==> src/rtl/sar_scan_pkg.sv <==
// Shared types and helpers for the SAR scan controller.
//   state_e          : controller FSM states
//   MAX_CH           : upper bound on channel count the search helper handles
//   ch_width()       : channel-select width for a given channel count (min 1)
//   CH_W             : channel-select width for the default channel count
//   next_enabled_ch(): round-robin channel search, returns -1 when none found
package sar_scan_pkg;

  typedef enum logic [1:0] {IDLE, SAMPLE, CONVERT} state_e;

  localparam int MAX_CH   = 32;
  localparam int N_CH_DEF = 4;

  function automatic int ch_width(input int n);
    return (n > 1) ? $clog2(n) : 1;
  endfunction

  localparam int CH_W = ch_width(N_CH_DEF);

  // Lowest enabled channel strictly above cur; if none and wrap is set, the
  // lowest enabled channel at or below cur (so a single enabled channel maps
  // to itself). cur = -1 yields the lowest enabled channel overall.
  function automatic int next_enabled_ch(input logic [MAX_CH-1:0] mask,
                                         input int cur, input logic wrap);
    int hi, lo;
    hi = -1;
    lo = -1;
    // Descending scan so the last hit in each half is the smallest index.
    for (int i = MAX_CH - 1; i >= 0; i--) begin
      if (mask[i]) begin
        if (i > cur) hi = i;
        else         lo = i;
      end
    end
    if (hi >= 0) return hi;
    return wrap ? lo : -1;
  endfunction

endpackage

==> src/rtl/sar_scan_controller_tick_divider.sv <==
// Programmable clock-enable generator.
//   clk, reset : system clock, synchronous active-high reset
//   clear      : restart the count at 0 (takes priority over enable)
//   enable     : counter advances only while set
//   div_value  : divisor, 0 is treated as 1
//   tick       : high in the cycle the count reaches divisor-1
module tick_divider #(
  parameter int DIV_W = 16
) (
  input  logic             clk,
  input  logic             reset,
  input  logic             clear,
  input  logic             enable,
  input  logic [DIV_W-1:0] div_value,
  output logic             tick
);

  logic [DIV_W-1:0] cnt_q;
  logic [DIV_W-1:0] last;

  assign last = (div_value == '0) ? '0 : div_value - 1'b1;
  assign tick = enable && !clear && (cnt_q == last);

  always_ff @(posedge clk) begin
    if (reset || clear) cnt_q <= '0;
    else if (enable)    cnt_q <= tick ? '0 : cnt_q + 1'b1;
  end

endmodule

==> src/rtl/sar_scan_controller.sv <==
// Multi-channel SAR conversion controller with clock-enable divider,
// round-robin channel scan and valid/ready result port.
//   clk, reset          : system clock, synchronous active-high reset
//   start_i, stop_i     : begin scan (IDLE only) / finish current conversion
//   continuous_i        : repeat scan vs single pass (latched at start)
//   div_value_i         : tick divisor (latched at start)
//   ch_mask_i           : enabled channels (latched at start)
//   comp_in_i           : comparator, 1 = Vin >= dac_code
//   sample_hold_o, ch_sel_o, dac_code_o : analog front-end controls
//   busy_o, eoc_o       : activity and end-of-conversion pulse
//   result_*            : result port, held until result_ready_i
//   overrun_o           : sticky, a result was overwritten unread
module sar_scan_controller
  import sar_scan_pkg::*;
#(
  parameter int N_BITS       = 10,
  parameter int N_CH         = N_CH_DEF,
  parameter int DIV_W        = 16,
  parameter int SAMPLE_TICKS = 2
) (
  input  logic                        clk,
  input  logic                        reset,
  input  logic                        start_i,
  input  logic                        stop_i,
  input  logic                        continuous_i,
  input  logic [DIV_W-1:0]            div_value_i,
  input  logic [N_CH-1:0]             ch_mask_i,
  input  logic                        comp_in_i,
  output logic                        sample_hold_o,
  output logic [ch_width(N_CH)-1:0]   ch_sel_o,
  output logic [N_BITS-1:0]           dac_code_o,
  output logic                        busy_o,
  output logic                        eoc_o,
  output logic [N_BITS-1:0]           result_data_o,
  output logic [ch_width(N_CH)-1:0]   result_ch_o,
  output logic                        result_valid_o,
  input  logic                        result_ready_i,
  output logic                        overrun_o
);

  localparam int CHW = ch_width(N_CH);
  localparam int STW = (SAMPLE_TICKS > 1) ? $clog2(SAMPLE_TICKS) : 1;
  localparam int BW  = $clog2(N_BITS);

  state_e            state_q;
  logic [DIV_W-1:0]  div_q;
  logic [N_CH-1:0]   mask_q;
  logic              cont_q, stop_q;
  logic [CHW-1:0]    ch_q;
  logic [N_BITS-1:0] dac_q;
  logic [BW-1:0]     bit_q;
  logic [STW-1:0]    samp_q;
  logic              eoc_q, rvalid_q, overrun_q;
  logic [N_BITS-1:0] rdata_q;
  logic [CHW-1:0]    rch_q;

  logic              busy, tick, start_acc, stop_now;
  logic [N_BITS-1:0] bit_mask, code_d;
  int                first_ch, wrap_ch, fwd_ch;

  assign busy      = (state_q != IDLE);
  assign start_acc = (state_q == IDLE) && start_i && (ch_mask_i != '0);
  assign stop_now  = stop_q || stop_i;

  tick_divider #(.DIV_W(DIV_W)) u_div (
    .clk       (clk),
    .reset     (reset),
    .clear     (start_acc),
    .enable    (busy),
    .div_value (div_q),
    .tick      (tick)
  );

  always_comb begin
    bit_mask = N_BITS'(1) << bit_q;
    // Keep or drop the trial bit, then try the next lower one. For bit 0 the
    // shifted mask is empty, so code_d is the final result.
    code_d   = (comp_in_i ? dac_q : (dac_q & ~bit_mask)) | (bit_mask >> 1);
    first_ch = next_enabled_ch(MAX_CH'(ch_mask_i), -1, 1'b0);
    wrap_ch  = next_enabled_ch(MAX_CH'(mask_q), int'(ch_q), 1'b1);
    fwd_ch   = next_enabled_ch(MAX_CH'(mask_q), int'(ch_q), 1'b0);
  end

  always_ff @(posedge clk) begin
    if (reset) begin
      state_q   <= IDLE;
      div_q     <= '0;
      mask_q    <= '0;
      cont_q    <= 1'b0;
      stop_q    <= 1'b0;
      ch_q      <= '0;
      dac_q     <= '0;
      bit_q     <= '0;
      samp_q    <= '0;
      eoc_q     <= 1'b0;
      rvalid_q  <= 1'b0;
      rdata_q   <= '0;
      rch_q     <= '0;
      overrun_q <= 1'b0;
    end else begin
      eoc_q <= 1'b0;
      if (rvalid_q && result_ready_i) rvalid_q <= 1'b0;
      case (state_q)
        IDLE: if (start_acc) begin
          div_q   <= div_value_i;
          mask_q  <= ch_mask_i;
          cont_q  <= continuous_i;
          stop_q  <= 1'b0;
          ch_q    <= CHW'(first_ch);
          samp_q  <= '0;
          dac_q   <= '0;
          state_q <= SAMPLE;
        end
        SAMPLE: begin
          if (stop_i) stop_q <= 1'b1;
          if (tick) begin
            if (samp_q == STW'(SAMPLE_TICKS - 1)) begin
              samp_q  <= '0;
              dac_q   <= N_BITS'(1) << (N_BITS - 1);
              bit_q   <= BW'(N_BITS - 1);
              state_q <= CONVERT;
            end else begin
              samp_q <= samp_q + 1'b1;
            end
          end
        end
        CONVERT: begin
          if (stop_i) stop_q <= 1'b1;
          if (tick) begin
            dac_q <= code_d;
            bit_q <= bit_q - 1'b1;
            if (bit_q == '0) begin
              eoc_q    <= 1'b1;
              rdata_q  <= code_d;
              rch_q    <= ch_q;
              // Overrides the accept-clear above: a completion coinciding
              // with an accept leaves valid high with fresh data.
              rvalid_q <= 1'b1;
              if (rvalid_q && !result_ready_i) overrun_q <= 1'b1;
              dac_q    <= '0;
              stop_q   <= 1'b0;
              if (stop_now) begin
                state_q <= IDLE;
              end else if (cont_q) begin
                ch_q    <= CHW'(wrap_ch);
                state_q <= SAMPLE;
              end else if (fwd_ch >= 0) begin
                ch_q    <= CHW'(fwd_ch);
                state_q <= SAMPLE;
              end else begin
                state_q <= IDLE;
              end
            end
          end
        end
        default: state_q <= IDLE;
      endcase
    end
  end

  assign sample_hold_o  = (state_q == SAMPLE);
  assign busy_o         = busy;
  assign ch_sel_o       = ch_q;
  assign dac_code_o     = dac_q;
  assign eoc_o          = eoc_q;
  assign result_data_o  = rdata_q;
  assign result_ch_o    = rch_q;
  assign result_valid_o = rvalid_q;
  assign overrun_o      = overrun_q;

endmodule

==> config.mk <==
export PLATFORM = asap7
export DESIGN_NAME = sar_scan_controller
export DESIGN_NICKNAME = d
export VERILOG_FILES = /design/src/rtl/sar_scan_pkg.sv /design/src/rtl/sar_scan_controller_tick_divider.sv /design/src/rtl/sar_scan_controller.sv
export SDC_FILE = /design/constraint.sdc
export NUM_CORES = 1
export LEC_CHECK = 0
export BUFFER_PORTS_ARGS = -buffer_cell BUFx2_ASAP7_75t_R
export CORE_ASPECT_RATIO = 1.2
export CORE_MARGIN = 1.5
export CORE_UTILIZATION = 45
export CORNER = BC
export CTS_CLUSTER_SIZE = 8
export DETAILED_ROUTE_END_ITERATION = 8
export PLACE_DENSITY = 0.66
export SLEW_MARGIN = 10
export SYNTH_ARGS = -nofsm -noshare
export SYNTH_HDL_FRONTEND = slang
export SYNTH_HIERARCHICAL = 1
export SYNTH_MINIMUM_KEEP_SIZE = 0
export SYNTH_SLANG_ARGS = --single-unit
==> constraint.sdc <==
# times in ps, capacitances in fF
create_clock -name clk -period 840 [get_ports clk]
set_input_delay 168 -clock clk [delete_from_list [all_inputs] [get_ports clk]]
set_output_delay 168 -clock clk [all_outputs]
set_load 2 [all_outputs]
# Word-level counts from Yosys, hierarchy flattened

Cells that the tools add are included.

$add $sub $neg: 4
Order comparisons: 6
Eq/ne operators: 10
Shifts and indexed selects: 1
Mux-type cells: 65
Bitwise operators: 5
Reductions and logical operators: 29

Operators by type and width:

| cell                    | number |
|---|---|
| $mux W32                | 12 |
| $ge A32 B1 Y1 const B   | 3 |
| $mux W10                | 6 |
| $mux W2                 | 20 |
| $mux W16                | 2 |
| $pmux W10 S3            | 1 |
| $add A16 B1 Y16 const B | 1 |
| $eq A16 B16 Y1          | 1 |
| $logic_not A16 Y1       | 1 |
| $mux W1                 | 16 |
| $sub A16 B1 Y16 const B | 1 |
| $mux W4                 | 3 |
| $and A10 B10 Y10        | 1 |
| $not A10 Y10            | 1 |
| $or A10 B9 Y10          | 1 |
| $reduce_and A5 Y1       | 2 |
| $shl A1 B4 Y10 const A  | 1 |
| $ne A2 B1 Y1 const B    | 4 |
| $pmux W4 S2             | 1 |
| $reduce_and A4 Y1       | 2 |
| $reduce_bool A2 Y1      | 4 |
| $logic_and A1 B1 Y1     | 6 |
| $pmux W2 S3             | 1 |
| $reduce_and A3 Y1       | 2 |
| 21 further kinds        | 27 |

Register bits: 72

# Longest topological paths before layout

Gate-level depths: netlist of the first run.

Word-level depth: 17
Gate-level depth with buffers: 15

# Hierarchy

The synthesis of the first run kept the hierarchy.

Modules (own cells, without submodules):

| module              | instances | cells an instance | area an instance (µm²) | sequential area each (µm²) |
|---|---|---|---|---|
| sar_scan_controller | 1         | 337               | 41.436                 | 16.330 |
| tick_divider        | 1         | 203               | 24.757                 | 4.666 |

# Least setup slack after synthesis of the first run

No wires, ideal clock.

Kind: input to register
From: input ch_mask_i[3]
To: register bit_q[2]
Library setup time: 15.1 ps
Data arrival time: 416.9 ps
Required time: 824.9 ps
Setup slack: 408.0 ps
Stages: 12
Buffers on the path: 1
Cell sequence: OR4x1 -> NAND2x1 -> INVx2 -> OR2x2 -> AOI21x1 -> AND5x1 -> AND3x1 -> AND3x1 -> BUFx2 -> AND3x1 -> OA21x2 -> OA21x2

Cells in the longest elaborated chain, start to end: 7
Elaborated cells on any way between the ends: 8
Those cells by class: eq/ne: 2; reduce/logical: 6

Ends and longest elaborated chain:

| item                                   | line                                   | RTL |
|---|---|---|
| start: declaration                     | sar_scan_controller.sv:27              | `input logic [N_CH-1:0] ch_mask_i,` |
| $reduce_bool A4 Y1 (*)                 | sar_scan_controller.sv:62              | `assign start_acc = (state_q == IDLE) && start_i && (ch_mask_i != '0);` |
| $logic_and A1 B1 Y1 (*)                | sar_scan_controller.sv:62              |  |
| via start_acc                          | sar_scan_controller.sv:57              | `logic busy, tick, start_acc, stop_now;` |
| $logic_not A1 Y1 (*)                   | sar_scan_controller_tick_divider.sv:22 | `assign tick = enable && !clear && (cnt_q == last);` |
| $logic_and A1 B1 Y1 (*) (2 in a row)   | sar_scan_controller_tick_divider.sv:22 |  |
| via tick                               | sar_scan_controller.sv:57              |  |
| $ne A2 B1 Y1 (no source line)          | -                                      |  |
| $reduce_and A4 Y1 (no source line) (*) | -                                      |  |
| end signal: assignment                 | sar_scan_controller.sv:120             | `bit_q <= BW'(N_BITS - 1);` |
| end signal: assignment                 | sar_scan_controller.sv:131             | `bit_q <= bit_q - 1'b1;` |
| end: declaration                       | sar_scan_controller.sv:51              | `logic [BW-1:0] bit_q;` |

The timed path passes the listed nets; every way through them passes the cells marked *.
A chain may end at the register's enable or synchronous reset.

# Final worst setup path of the first run

From: input ch_mask_i[2]
To: register dac_q[3] (netlist: dac_code_o[3])

Cells in the longest elaborated chain, start to end: 7
Elaborated cells on any way between the ends: 9
Those cells by class: eq/ne: 3; reduce/logical: 6

Ends and longest elaborated chain:

| item                                   | line                                   | RTL |
|---|---|---|
| $reduce_bool A4 Y1 (*)                 | sar_scan_controller.sv:62              |  |
| $logic_and A1 B1 Y1 (*)                | sar_scan_controller.sv:62              |  |
| via start_acc                          | sar_scan_controller.sv:57              |  |
| $logic_not A1 Y1 (*)                   | sar_scan_controller_tick_divider.sv:22 |  |
| $logic_and A1 B1 Y1 (*) (2 in a row)   | sar_scan_controller_tick_divider.sv:22 |  |
| via tick                               | sar_scan_controller.sv:57              |  |
| $ne A2 B1 Y1 (no source line)          | -                                      |  |
| $reduce_and A5 Y1 (no source line) (*) | -                                      |  |
| end signal: assignment                 | sar_scan_controller.sv:119             | `dac_q <= N_BITS'(1) << (N_BITS - 1);` |
| end signal: assignment                 | sar_scan_controller.sv:130             | `dac_q <= code_d;` |
| end: declaration                       | sar_scan_controller.sv:50              | `logic [N_BITS-1:0] dac_q;` |

Marks and branches as above.

==> impl_metrics.py, run 1 <==
metrics = {
    "yosys": {
        "synthFlopType": "DFFHQNx1",
        "synthesis.area_um2": 66.2,
        "ys_top_cells_by_area": "DFFHQNx1 (32%), OA211x2 (6.2%), AO21x1 (5.4%)",
        "synth_cell_types": 43,
        "synth_top_area_share_pct": 31.7,
        "synthArstFlopShare_pct": 0,
        "synth-seq-area-share_pct": 31.7,
        "synth_largest_area_cell": "DFFHQNx1",
        "yosys_warnings": 33,
        "ys_ff_latch": 72,
        "synth_cells": 540,
        "synth.avg_cell_area_um2": 0.123,
        "syn_nets": 567,
    },
    "drt": {
        "wl_m3_um": 751,
        "firstDrtPassIters": 4,
        "routed_wl_um": 1420,
        "ant_nets": 0,
        "wl_m2_um": 522,
        "drt-vias-per-instance": 7.46,
        "post-route-drc-count": 0,
        "via_count": 4996,
        "wl_per_cell_um": 2.12,
        "drt_iter0_markers": 203,
        "wl_m4_um": 93,
    },
    "clock_tree": {
        "clock_path_buffers": 2,
        "cts_setup_buffers": 0,
        "cts_resized": 0,
        "hold_buffers": 0,
        "cts.sinks": 72,
        "cts_buffers": 9,
        "cts_root_buffer": "BUFx4",
        "clk_pin_slew_ps": 19,
        "worstSkewPairLatency_ps": 49,
        "htreeDepth": 3,
        "cts_tree": "built",
    },
    "timing": {
        "fin_tns_setup_ps": 0,
        "min_period_over_period_pct": 65.0,
        "fin_skew_ps": 3.26,
        "period_minus_slack_ps": 546,
        "slew_headroom_pct": 37.0,
        "tightest_slew_ps": 201,
        "rsz0062_at_grt": "false",
        "hold_violations": 0,
        "drv_slew": 0,
        "max_freq_mhz": 1830,
        "setup_viol": 0,
    },
    "die": {
        "rows": 48,
        "die_w_um": 14.1,
        "die_h_um": 16.3,
        "die-area_um2": 229,
        "io_pins": 56,
        "start_util_pct": 46.4,
        "core_area_um2": 143,
    },
    "cells_and_area": {
        "nets": 596,
        "num-fill-cells": 782,
        "insertedDiodeCount": 0,
        "area.growth.synth_to_final_pct": 8.61,
        "layout_common_cells": "INVx1 (76), DFFHQNx1 (72), BUFx2 (55)",
        "fin_cells": 670,
        "drive_gt1_share_pct": 35.2,
        "final_common_cell": "INVx1",
    },
    "flow_run": {
        "drv_cap": 0,
    },
    "grt": {
        "grtUsageTotal_pct": 7.54,
        "grt_max_degree": 45,
        "grt_overflow_total": 0,
        "grt_pass1_wl_um": 2280,
        "grt_pass1_vias": 4722,
    },
    "pwr": {
        "power.share.sequential_pct": 42.3,
        "clkPwrFrac_pct": 34.0,
        "p_comb_share_pct": 23.7,
        "leakage_nw": 45.1,
        "ir_drop_mv": 1.88,
        "p_int_mw": 0.225,
        "p_sw_mw": 0.0987,
        "power.density_nw_per_um2": 4500,
        "switching_share_pct": 30.5,
    },
    "worst_setup_path": {
        "critPathKind": "input pin to flop",
        "cp-start-kind": "input pin",
        "cp_max_fo": 23,
        "end_kind": "flop",
        "worstPathCellList": "BUFx2, OR4x1, NAND2x1, INVx2, OR2x2, AOI21x1, AND5x1, AND3x1, AND3x1, NAND2x1, AO221x1, AOI21x1",
        "required_ps": 875,
        "arrival_ps": 581,
        "slowest_delay_ps": 76,
        "cp_slowest_cell": "NAND2x1",
    },
    "placement": {
        "post-place-cells": 654,
        "port_buffers": 55,
        "gp_congestion": 0.531,
        "dp_hpwl_um": 1070,
    },
    "run_status": {
        "status": "completed",
    },
    "hold_path": {
        "min_path_type": "flop to flop",
    },
}
-- area by class of cell --
cell class | count | area [um^2] | area share (%)
inverters | 79 | 3.51 | 4.89
clock buffers | 11 | 1.59 | 2.21
multi-input cells | 352 | 38.4 | 53.5
repair buffers | 55 | 4.01 | 5.58
clock inverters | 5 | 0.539 | 0.750
flip-flops and latches | 72 | 21.0 | 29.2
well taps | 96 | 2.80 | 3.89
-- stage by stage --
stage,power (mW),util (%),area [um^2],setup WS (ps),hold WS (ps)
6_report,0.323,50.4,71.9,294,40.4
5_1_grt,0.332,50.4,71.9,283,42.3
4_1_cts,0.324,50.4,71.9,299,40.9
3_5_place_dp,0.218,48.9,69.8,244,40.1
3_3_place_gp,0.217,48.9,69.8,255,40.5
2_1_floorplan,0.211,-,66.2,408,39.0
-- registers in the layout, summed over array words and instances (netlist names) --
name and count:
bit_q 4, ch_sel_o 2, cont_q 1, dac_code_o 10, div_q 16, eoc_o 1, mask_q 4, overrun_o 1
result_ch_o 2, result_data_o 10, result_valid_o 1, samp_q 1, state_q 2, stop_q 1, u_div/cnt_q 16
-- worst max-delay path: cells and delay by family --
family / cells / cell delay (ps)
AND/OR/NAND/NOR: 7 / 318
AO/OA/AOI/OAI: 3 / 52
buffers and inverters: 2 / 34
-- synthesized netlist by cell type, drive strengths merged, types with 3 or more instances --
master,instances
AND2,18
AND3,22
AND4,17
AND5,6
AO21,41
AO22,7
AO221,7
AO32,4
AOI21,15
AOI211,5
BUF,37
DFFHQN,72
INV,79
NAND2,24
NOR2,10
NOR3,5
OA21,25
OA211,35
OA31,3
OAI21,12
OAI22,8
OR2,11
OR3,30
OR4,16
OR5,7
XNOR2,8
XOR2,10
-- routing by layer --
metal,up-vias,global-route usage [%],share of wire [%]
M5,0,2.11,3.7
M3,235,16.5,53
M6,0,0,0
M1,1981,-,-
M7,-,0,0
M2,2730,15.2,37
M4,50,2.46,6.5
-- power groups by stage --
| stage | combinational [mW] | sequential, mW | clock, mW |
|---|---|---|---|
| 2_1_floorplan | 0.0705 | 0.141 | 0 |
| 3_3_place_gp | 0.0755 | 0.142 | 0 |
| 3_5_place_dp | 0.0761 | 0.142 | 0 |
| 4_1_cts | 0.0764 | 0.137 | 0.111 |
| 5_1_grt | 0.0801 | 0.137 | 0.115 |
| 6_report | 0.0767 | 0.137 | 0.110 |
-- kinds of logic after synthesis --
| family | after synthesis | synth area share, % |
|---|---|---|
| flip-flops | 72 | 31.7 |
| AND/OR/NAND/NOR | 167 | 24.3 |
| buffers and inverters | 116 | 10.2 |
| AO/OA/AOI/OAI | 167 | 29.4 |
| XOR/XNOR | 18 | 4.36 |
-- final timing paths --
path                                               startpoint                             to  slack [ps]  cells after the start
worst max-delay path                             ch_mask_i[2]     dac_code_o[3]$_SDFFE_PP0P_         294                     12
worst min-delay path            result_data_o[0]$_SDFFE_PP0P_  result_data_o[0]$_SDFFE_PP0P_          40                      1
worst max register to register          div_q[0]$_SDFFE_PP0P_     dac_code_o[3]$_SDFFE_PP0P_         323                     12
worst min register to register  result_data_o[0]$_SDFFE_PP0P_  result_data_o[0]$_SDFFE_PP0P_          40                      1
Note: power is estimated with default switching activity, not from simulation.
==> inputs of run 2 (changes only) <==
ABC_AREA = 1   (was default)
PLACE_DENSITY = 0.65   (was 0.66)
clock period = 510 ps   (was 840 ps; I/O delays follow)
==> run 2 against run 1 <==
  * Non-clock buffer count is 2 higher
  * Utilization increased by 0.20 points
  * Combinational power increased to 6.4 times the previous value
  * Critical path type is now flop to flop
  * Largest cell class unchanged
  * Highest routed layer unchanged
==> impl_metrics.py, run 2 <==
metrics = {
    "run_status": {
        "status": "completed",
    },
    "worst_setup_path": {
        "reg2reg_slack_ps": 126,
        "end_kind": "flop",
        "timing.rr.end": "result_data_o[7]$_SDFFE_PP0P_",
        "arrival_ps": 427,
        "cp_max_fo": 14,
        "required_ps": 552,
        "reg2regPathDepth": 17,
        "timing.rr.start": "div_q[0]$_SDFFE_PP0P_",
        "critPathKind": "flop to flop",
        "cp-start-kind": "flop",
    },
    "clock_tree": {
        "htreeDepth": 3,
        "worstSkewPairLatency_ps": 49,
        "clock_path_buffers": 2,
        "cts_root_buffer": "BUFx4",
        "cts_resized": 0,
        "cts_setup_buffers": 0,
        "cts_buffers": 9,
        "cts.sinks": 72,
        "cts_tree": "built",
        "clk_pin_slew_ps": 22,
        "hold_buffers": 0,
    },
    "hold_path": {
        "holdCritStartpoint": "overrun_o$_SDFFE_PP0P_",
        "holdPathEnd": "overrun_o$_SDFFE_PP0P_",
        "min_path_cells": 2,
        "min_path_type": "flop to flop",
    },
    "yosys": {
        "synth_cells": 637,
        "synth_cell_types": 37,
        "synthFlopType": "DFFHQNx1",
        "synth.avg_cell_area_um2": 0.117,
        "synthesis.area_um2": 74.8,
        "ys_ff_latch": 72,
        "synth_top_area_share_pct": 28.1,
        "synth.most_common_cell": "INVx1",
        "synthArstFlopShare_pct": 0,
        "yosys_warnings": 33,
        "syn_nets": 664,
        "synth_largest_area_cell": "DFFHQNx1",
        "synth-seq-area-share_pct": 28.1,
        "synth_common_cells": "INVx1 (91), NOR2x1 (73), DFFHQNx1 (72), NAND2x1 (68), AOI21x1 (58)",
        "ys_top_cells_by_area": "DFFHQNx1 (28%), AOI21x1 (9.0%), NOR2x1 (8.5%)",
    },
    "timing": {
        "tightest_slew_ps": 176,
        "slew_headroom_pct": 45.1,
        "hold_violations": 0,
        "finalHoldWorstSlack_ps": 45.1,
        "min_period_over_period_pct": 75.3,
        "setup_slack_ps": 126,
        "fin_tns_setup_ps": 0,
        "drv_slew": 0,
        "setup_viol": 0,
        "fin_skew_ps": 3.12,
        "max_freq_mhz": 2600,
        "period_minus_slack_ps": 384,
        "rsz0062_at_grt": "false",
    },
    "cells_and_area": {
        "reg_top3": "div_q x16, u_div/cnt_q x16",
        "fin_cells": 786,
        "fin_area_um2": 81.6,
        "area.growth.synth_to_final_pct": 9.06,
        "utilization_pct": 50.6,
        "insertedDiodeCount": 0,
        "drive_gt1_share_pct": 27.2,
        "final_common_cell": "INVx1",
        "nets": 706,
        "layout_common_cells": "INVx1 (91), NOR2x1 (73), DFFHQNx1 (72)",
    },
    "die": {
        "die_w_um": 14.8,
        "start_util_pct": 46.4,
        "core_area_um2": 161,
        "io_pins": 56,
        "die_h_um": 17.1,
        "die-area_um2": 253,
        "rows": 51,
    },
    "placement": {
        "post-place-cells": 770,
        "dp_hpwl_um": 1160,
        "postPlaceCellArea_um2": 79.3,
        "dp_slack_ps": 122,
        "gp_congestion": 0.548,
        "port_buffers": 55,
    },
    "pwr": {
        "ir_drop_mv": 2.58,
        "power.total_mw": 0.917,
        "power.density_nw_per_um2": 11200,
        "leakage_nw": 50.3,
    },
    "drt": {
        "wl_m3_um": 770,
        "drt_iter0_markers": 99,
        "firstDrtPassIters": 3,
        "drt-vias-per-instance": 6.59,
        "post-route-drc-count": 0,
        "wl_m2_um": 592,
        "wl_m4_um": 86,
        "ant_nets": 0,
        "wl_per_cell_um": 1.89,
        "routed_wl_um": 1490,
        "via_count": 5177,
    },
    "grt": {
        "grtUsageTotal_pct": 7.28,
        "grt_pass1_vias": 4952,
        "grt_max_degree": 31,
        "grt_pass1_wl_um": 2390,
        "grt_overflow_total": 0,
    },
    "flow_run": {
        "drv_cap": 0,
    },
}
## run 2: final cells by class
type                            instances  area [um^2]
Multi-Input combinational cell        441         46.8
Inverter                               98         4.43
Clock buffer                            9        0.919
Fill cell                             871         79.8
Clock inverter                          7         1.31
Sequential cell                        72         21.0
Timing Repair Buffer                   57         4.18
Tap cell                              102         2.97
## run 2: kinds of logic (layout without fill, tap and decap cells)
logic type,Yosys count,count (layout),synth area share [%]
and+or+nand+nor,234,234,31.1
AOI/OAI and AO/OA,190,190,27.7
buffers and inverters,124,171,9.42
DFF,72,72,28.1
xor gates and xnor gates,17,17,3.66
## run 2: where the power goes
group	internal, mW	leakage (nW)	switching, mW
Clock	0.0572	1.44	0.102
Sequential	0.249	11.8	0.0188
Combinational	0.178	37.1	0.312
Total	0.484	50.3	0.433
## run 2: critical path, cell delays in order (launching register included)
cell and delay (ps):
DFFHQNx1 37, INVx1 19, NOR2x2 21, NAND2x2 17
NOR2x2 24, NAND3x2 41, NAND2x1 17, XOR2x2 28
NOR2x1 8, NAND2x1 12, NOR3x1 15, AND2x2 23
INVx1 11, NOR2x1 17, NAND2x2 26, INVx2 27
AND3x1 21, NOR2x1 7
## run 2: worst max-delay path by stage
stage	start	endpoint	cells past startpoint
floorplan	ch_mask_i[0]	result_data_o[4]$_SDFFE_PP0P_	19
global placement	ch_mask_i[0]	result_data_o[7]$_SDFFE_PP0P_	18
detailed placement	ch_mask_i[0]	result_data_o[7]$_SDFFE_PP0P_	18
CTS	div_q[0]$_SDFFE_PP0P_	result_data_o[7]$_SDFFE_PP0P_	17
global route	div_q[0]$_SDFFE_PP0P_	result_data_o[6]$_SDFFE_PP0P_	17
finish	div_q[0]$_SDFFE_PP0P_	result_data_o[7]$_SDFFE_PP0P_	17
## run 2: per-layer routing
metal / track usage (%) / up-vias / part of all wire (%)
M6: 0 / 0 / 0
M2: 16.0 / 2825 / 40
M4: 1.55 / 42 / 5.8
M1: - / 2137 / -
M7: 0 / - / 0
M5: 2.21 / 0 / 2.5
M3: 15.4 / 173 / 52
==> inputs of run 3 (changes only) <==
ABC_AREA = 0   (was 1)
PLACE_DENSITY = 0.68   (was 0.65)
clock period = 340 ps   (was 510 ps; I/O delays follow)
==> run 3 against run 2 <==
  * Critical path depth fell by 4
  * Non-clock buffer count grew 34
  * Global-route usage is 0.13 points higher
  * Total power fell by 8.4%
  * Count of clock-buffer cells in the layout increased by 2
  * Via count is 1.4% lower
  * Routed wire length fell by 6.3%
  * Worst setup slack lost 120 ps
  * Combinational power decreased by 56%
  * Sequential cell count stayed put
  * Critical endpoint is now dac_code_o[5]$_SDFFE_PP0P_
==> impl_metrics.py, run 3 (same netlist as run 1, synthesis figures left out) <==
metrics = {
    "drt": {
        "routed_wl_um": 1390,
        "wl_per_cell_um": 1.97,
        "drt-vias-per-instance": 7.23,
        "ant_nets": 0,
        "post-route-drc-count": 0,
        "drt_iter0_markers": 101,
        "firstDrtPassIters": 4,
        "via_count": 5105,
    },
    "cells_and_area": {
        "reg_top3": "div_q x16, u_div/cnt_q x16",
        "area.growth.synth_to_final_pct": 15.2,
        "fin_area_um2": 76.2,
        "layout_common_cells": "INVx1 (76), DFFHQNx1 (72), BUFx2 (57)",
        "seq_area_um2": 21.0,
        "nets": 632,
        "drive_gt1_share_pct": 40.2,
        "insertedDiodeCount": 0,
        "multi_input_area_um2": 39.0,
        "num-fill-cells": 784,
        "final_common_cell": "INVx1",
    },
    "timing": {
        "max_freq_mhz": 3020,
        "fin_tns_setup_ps": 0,
        "hold_violations": 0,
        "setup_viol": 0,
        "period_minus_slack_ps": 331,
        "min_period_over_period_pct": 97.5,
        "slew_headroom_pct": 69.0,
        "drv_slew": 0,
        "rsz0062_at_grt": "false",
        "fin_skew_ps": 3.16,
        "setup_slack_ps": 8.51,
        "tightest_slew_ps": 99.0,
    },
    "clock_tree": {
        "cts_tree": "built",
        "hold_buffers": 0,
        "worstSkewPairLatency_ps": 49,
        "cts_root_buffer": "BUFx4",
        "htreeDepth": 3,
        "cts.sinks": 72,
        "clk_pin_slew_ps": 19,
        "clock_path_buffers": 2,
        "cts_buffers": 9,
    },
    "die": {
        "core_area_um2": 143,
        "rows": 48,
        "io_pins": 56,
        "die-area_um2": 229,
        "die_w_um": 14.1,
        "die_h_um": 16.3,
        "start_util_pct": 46.4,
    },
    "grt": {
        "grt_pass1_vias": 4696,
        "grt_pass1_wl_um": 2260,
        "grt_max_degree": 45,
        "m2_usage_pct": 14.9,
        "grt.busiest_layer": "M3",
        "grtUsageTotal_pct": 7.41,
        "grt_util_m3_pct": 16.2,
        "m4_usage_pct": 2.33,
        "grt_overflow_total": 0,
    },
    "pwr": {
        "power.density_nw_per_um2": 11000,
        "leakage_nw": 49.4,
        "ir_drop_mv": 5.50,
    },
    "placement": {
        "postPlaceCellArea_um2": 72.9,
        "dp_slack_ps": 4.31,
        "port_buffers": 55,
        "dp_hpwl_um": 1070,
        "gp_congestion": 0.531,
    },
    "flow_run": {
        "drv_cap": 0,
    },
    "worst_setup_path": {
        "arrival_ps": 367,
        "required_ps": 375,
        "cp_max_fo": 10,
        "end_kind": "flop",
        "critPathKind": "flop to flop",
        "cp-start-kind": "flop",
    },
    "hold_path": {
        "min_path_type": "input pin to flop",
    },
    "run_status": {
        "status": "completed",
    },
}
-- run 3: cell count changes in the layout (fill, tap and decap cells not counted), moves of 15 or more --
cell     previous run  this run
AO21x1             26        41
AOI21x1            58        15
BUFx3               2        29
INVx1              91        76
NAND2x1            68        23
NOR2x1             73         9
OA211x2             0        35
OA21x2             51        25
OAI21x1            52        12
OR3x1               2        27
-- run 3: area by class of cell --
type / instances / area share [%]
tap: 96 / 3.67
clock buffer: 11 / 2.35
timing repair buffer: 91 / 9.73
multi-input combinational: 352 / 51.2
clock inverter: 5 / 0.918
inverter: 79 / 4.61
sequential: 72 / 27.5
-- run 3: worst max-delay path, stage by stage, from the launching register on --
cell      delay [ps]
DFFHQNx1          38
INVx1              9
OR4x1             32
BUFx6f            20
OR3x2             31
AO32x1            22
OA21x2            19
AOI211x1          10
AND4x1            24
AND3x4            24
AND3x4            27
NAND2x2           19
AO221x1           29
AOI21x1           10
-- run 3: through the flow --
| step | std cells | power, mW | util (%) | hold WS (ps) |
|---|---|---|---|---|
| 2_1_floorplan | 540 | 0.522 | - | 39.0 |
| 3_3_place_gp | 682 | 0.554 | 51.0 | 40.4 |
| 3_5_place_dp | 682 | 0.555 | 51.0 | 40.1 |
| 4_1_cts | 698 | 0.834 | 52.8 | 36.1 |
| 5_1_grt | 706 | 0.863 | 53.4 | 34.2 |
| 6_report | 706 | 0.841 | 53.4 | 37.6 |
-- run 3: worst paths after layout --
check | startpoint | end | slack (ps) | cells past startpoint
max | div_q[2]$_SDFFE_PP0P_ | dac_code_o[5]$_SDFFE_PP0P_ | 9 | 13
min reg2reg | result_data_o[0]$_SDFFE_PP0P_ | result_data_o[0]$_SDFFE_PP0P_ | 40 | 1
min | div_value_i[10] | div_q[10]$_SDFFE_PP0P_ | 38 | 2
max reg2reg | div_q[2]$_SDFFE_PP0P_ | dac_code_o[5]$_SDFFE_PP0P_ | 9 | 13
-- run 3: repair_timing --
item / 4_1_cts / 5_1_grt
resized for setup: 0 / 4
setup buffers: 0 / 6
endpoints found under the setup margin: 0 / 13
-- run 3: power by group --
part	switching, mW	internal [mW]	total [mW]
Combinational	0.107	0.111	0.218
Clock	0.134	0.153	0.286
Sequential	0.00586	0.330	0.336
-- run 3: metal layers --
metal / wire (um) / vias up / share of wire, %
M1: - / 2053 / -
M2: 492 / 2716 / 35
M3: 740 / 277 / 53
M4: 102 / 59 / 7.3
M5: 58 / 0 / 4.2
M6: 0 / 0 / 0
M7: 0 / - / 0
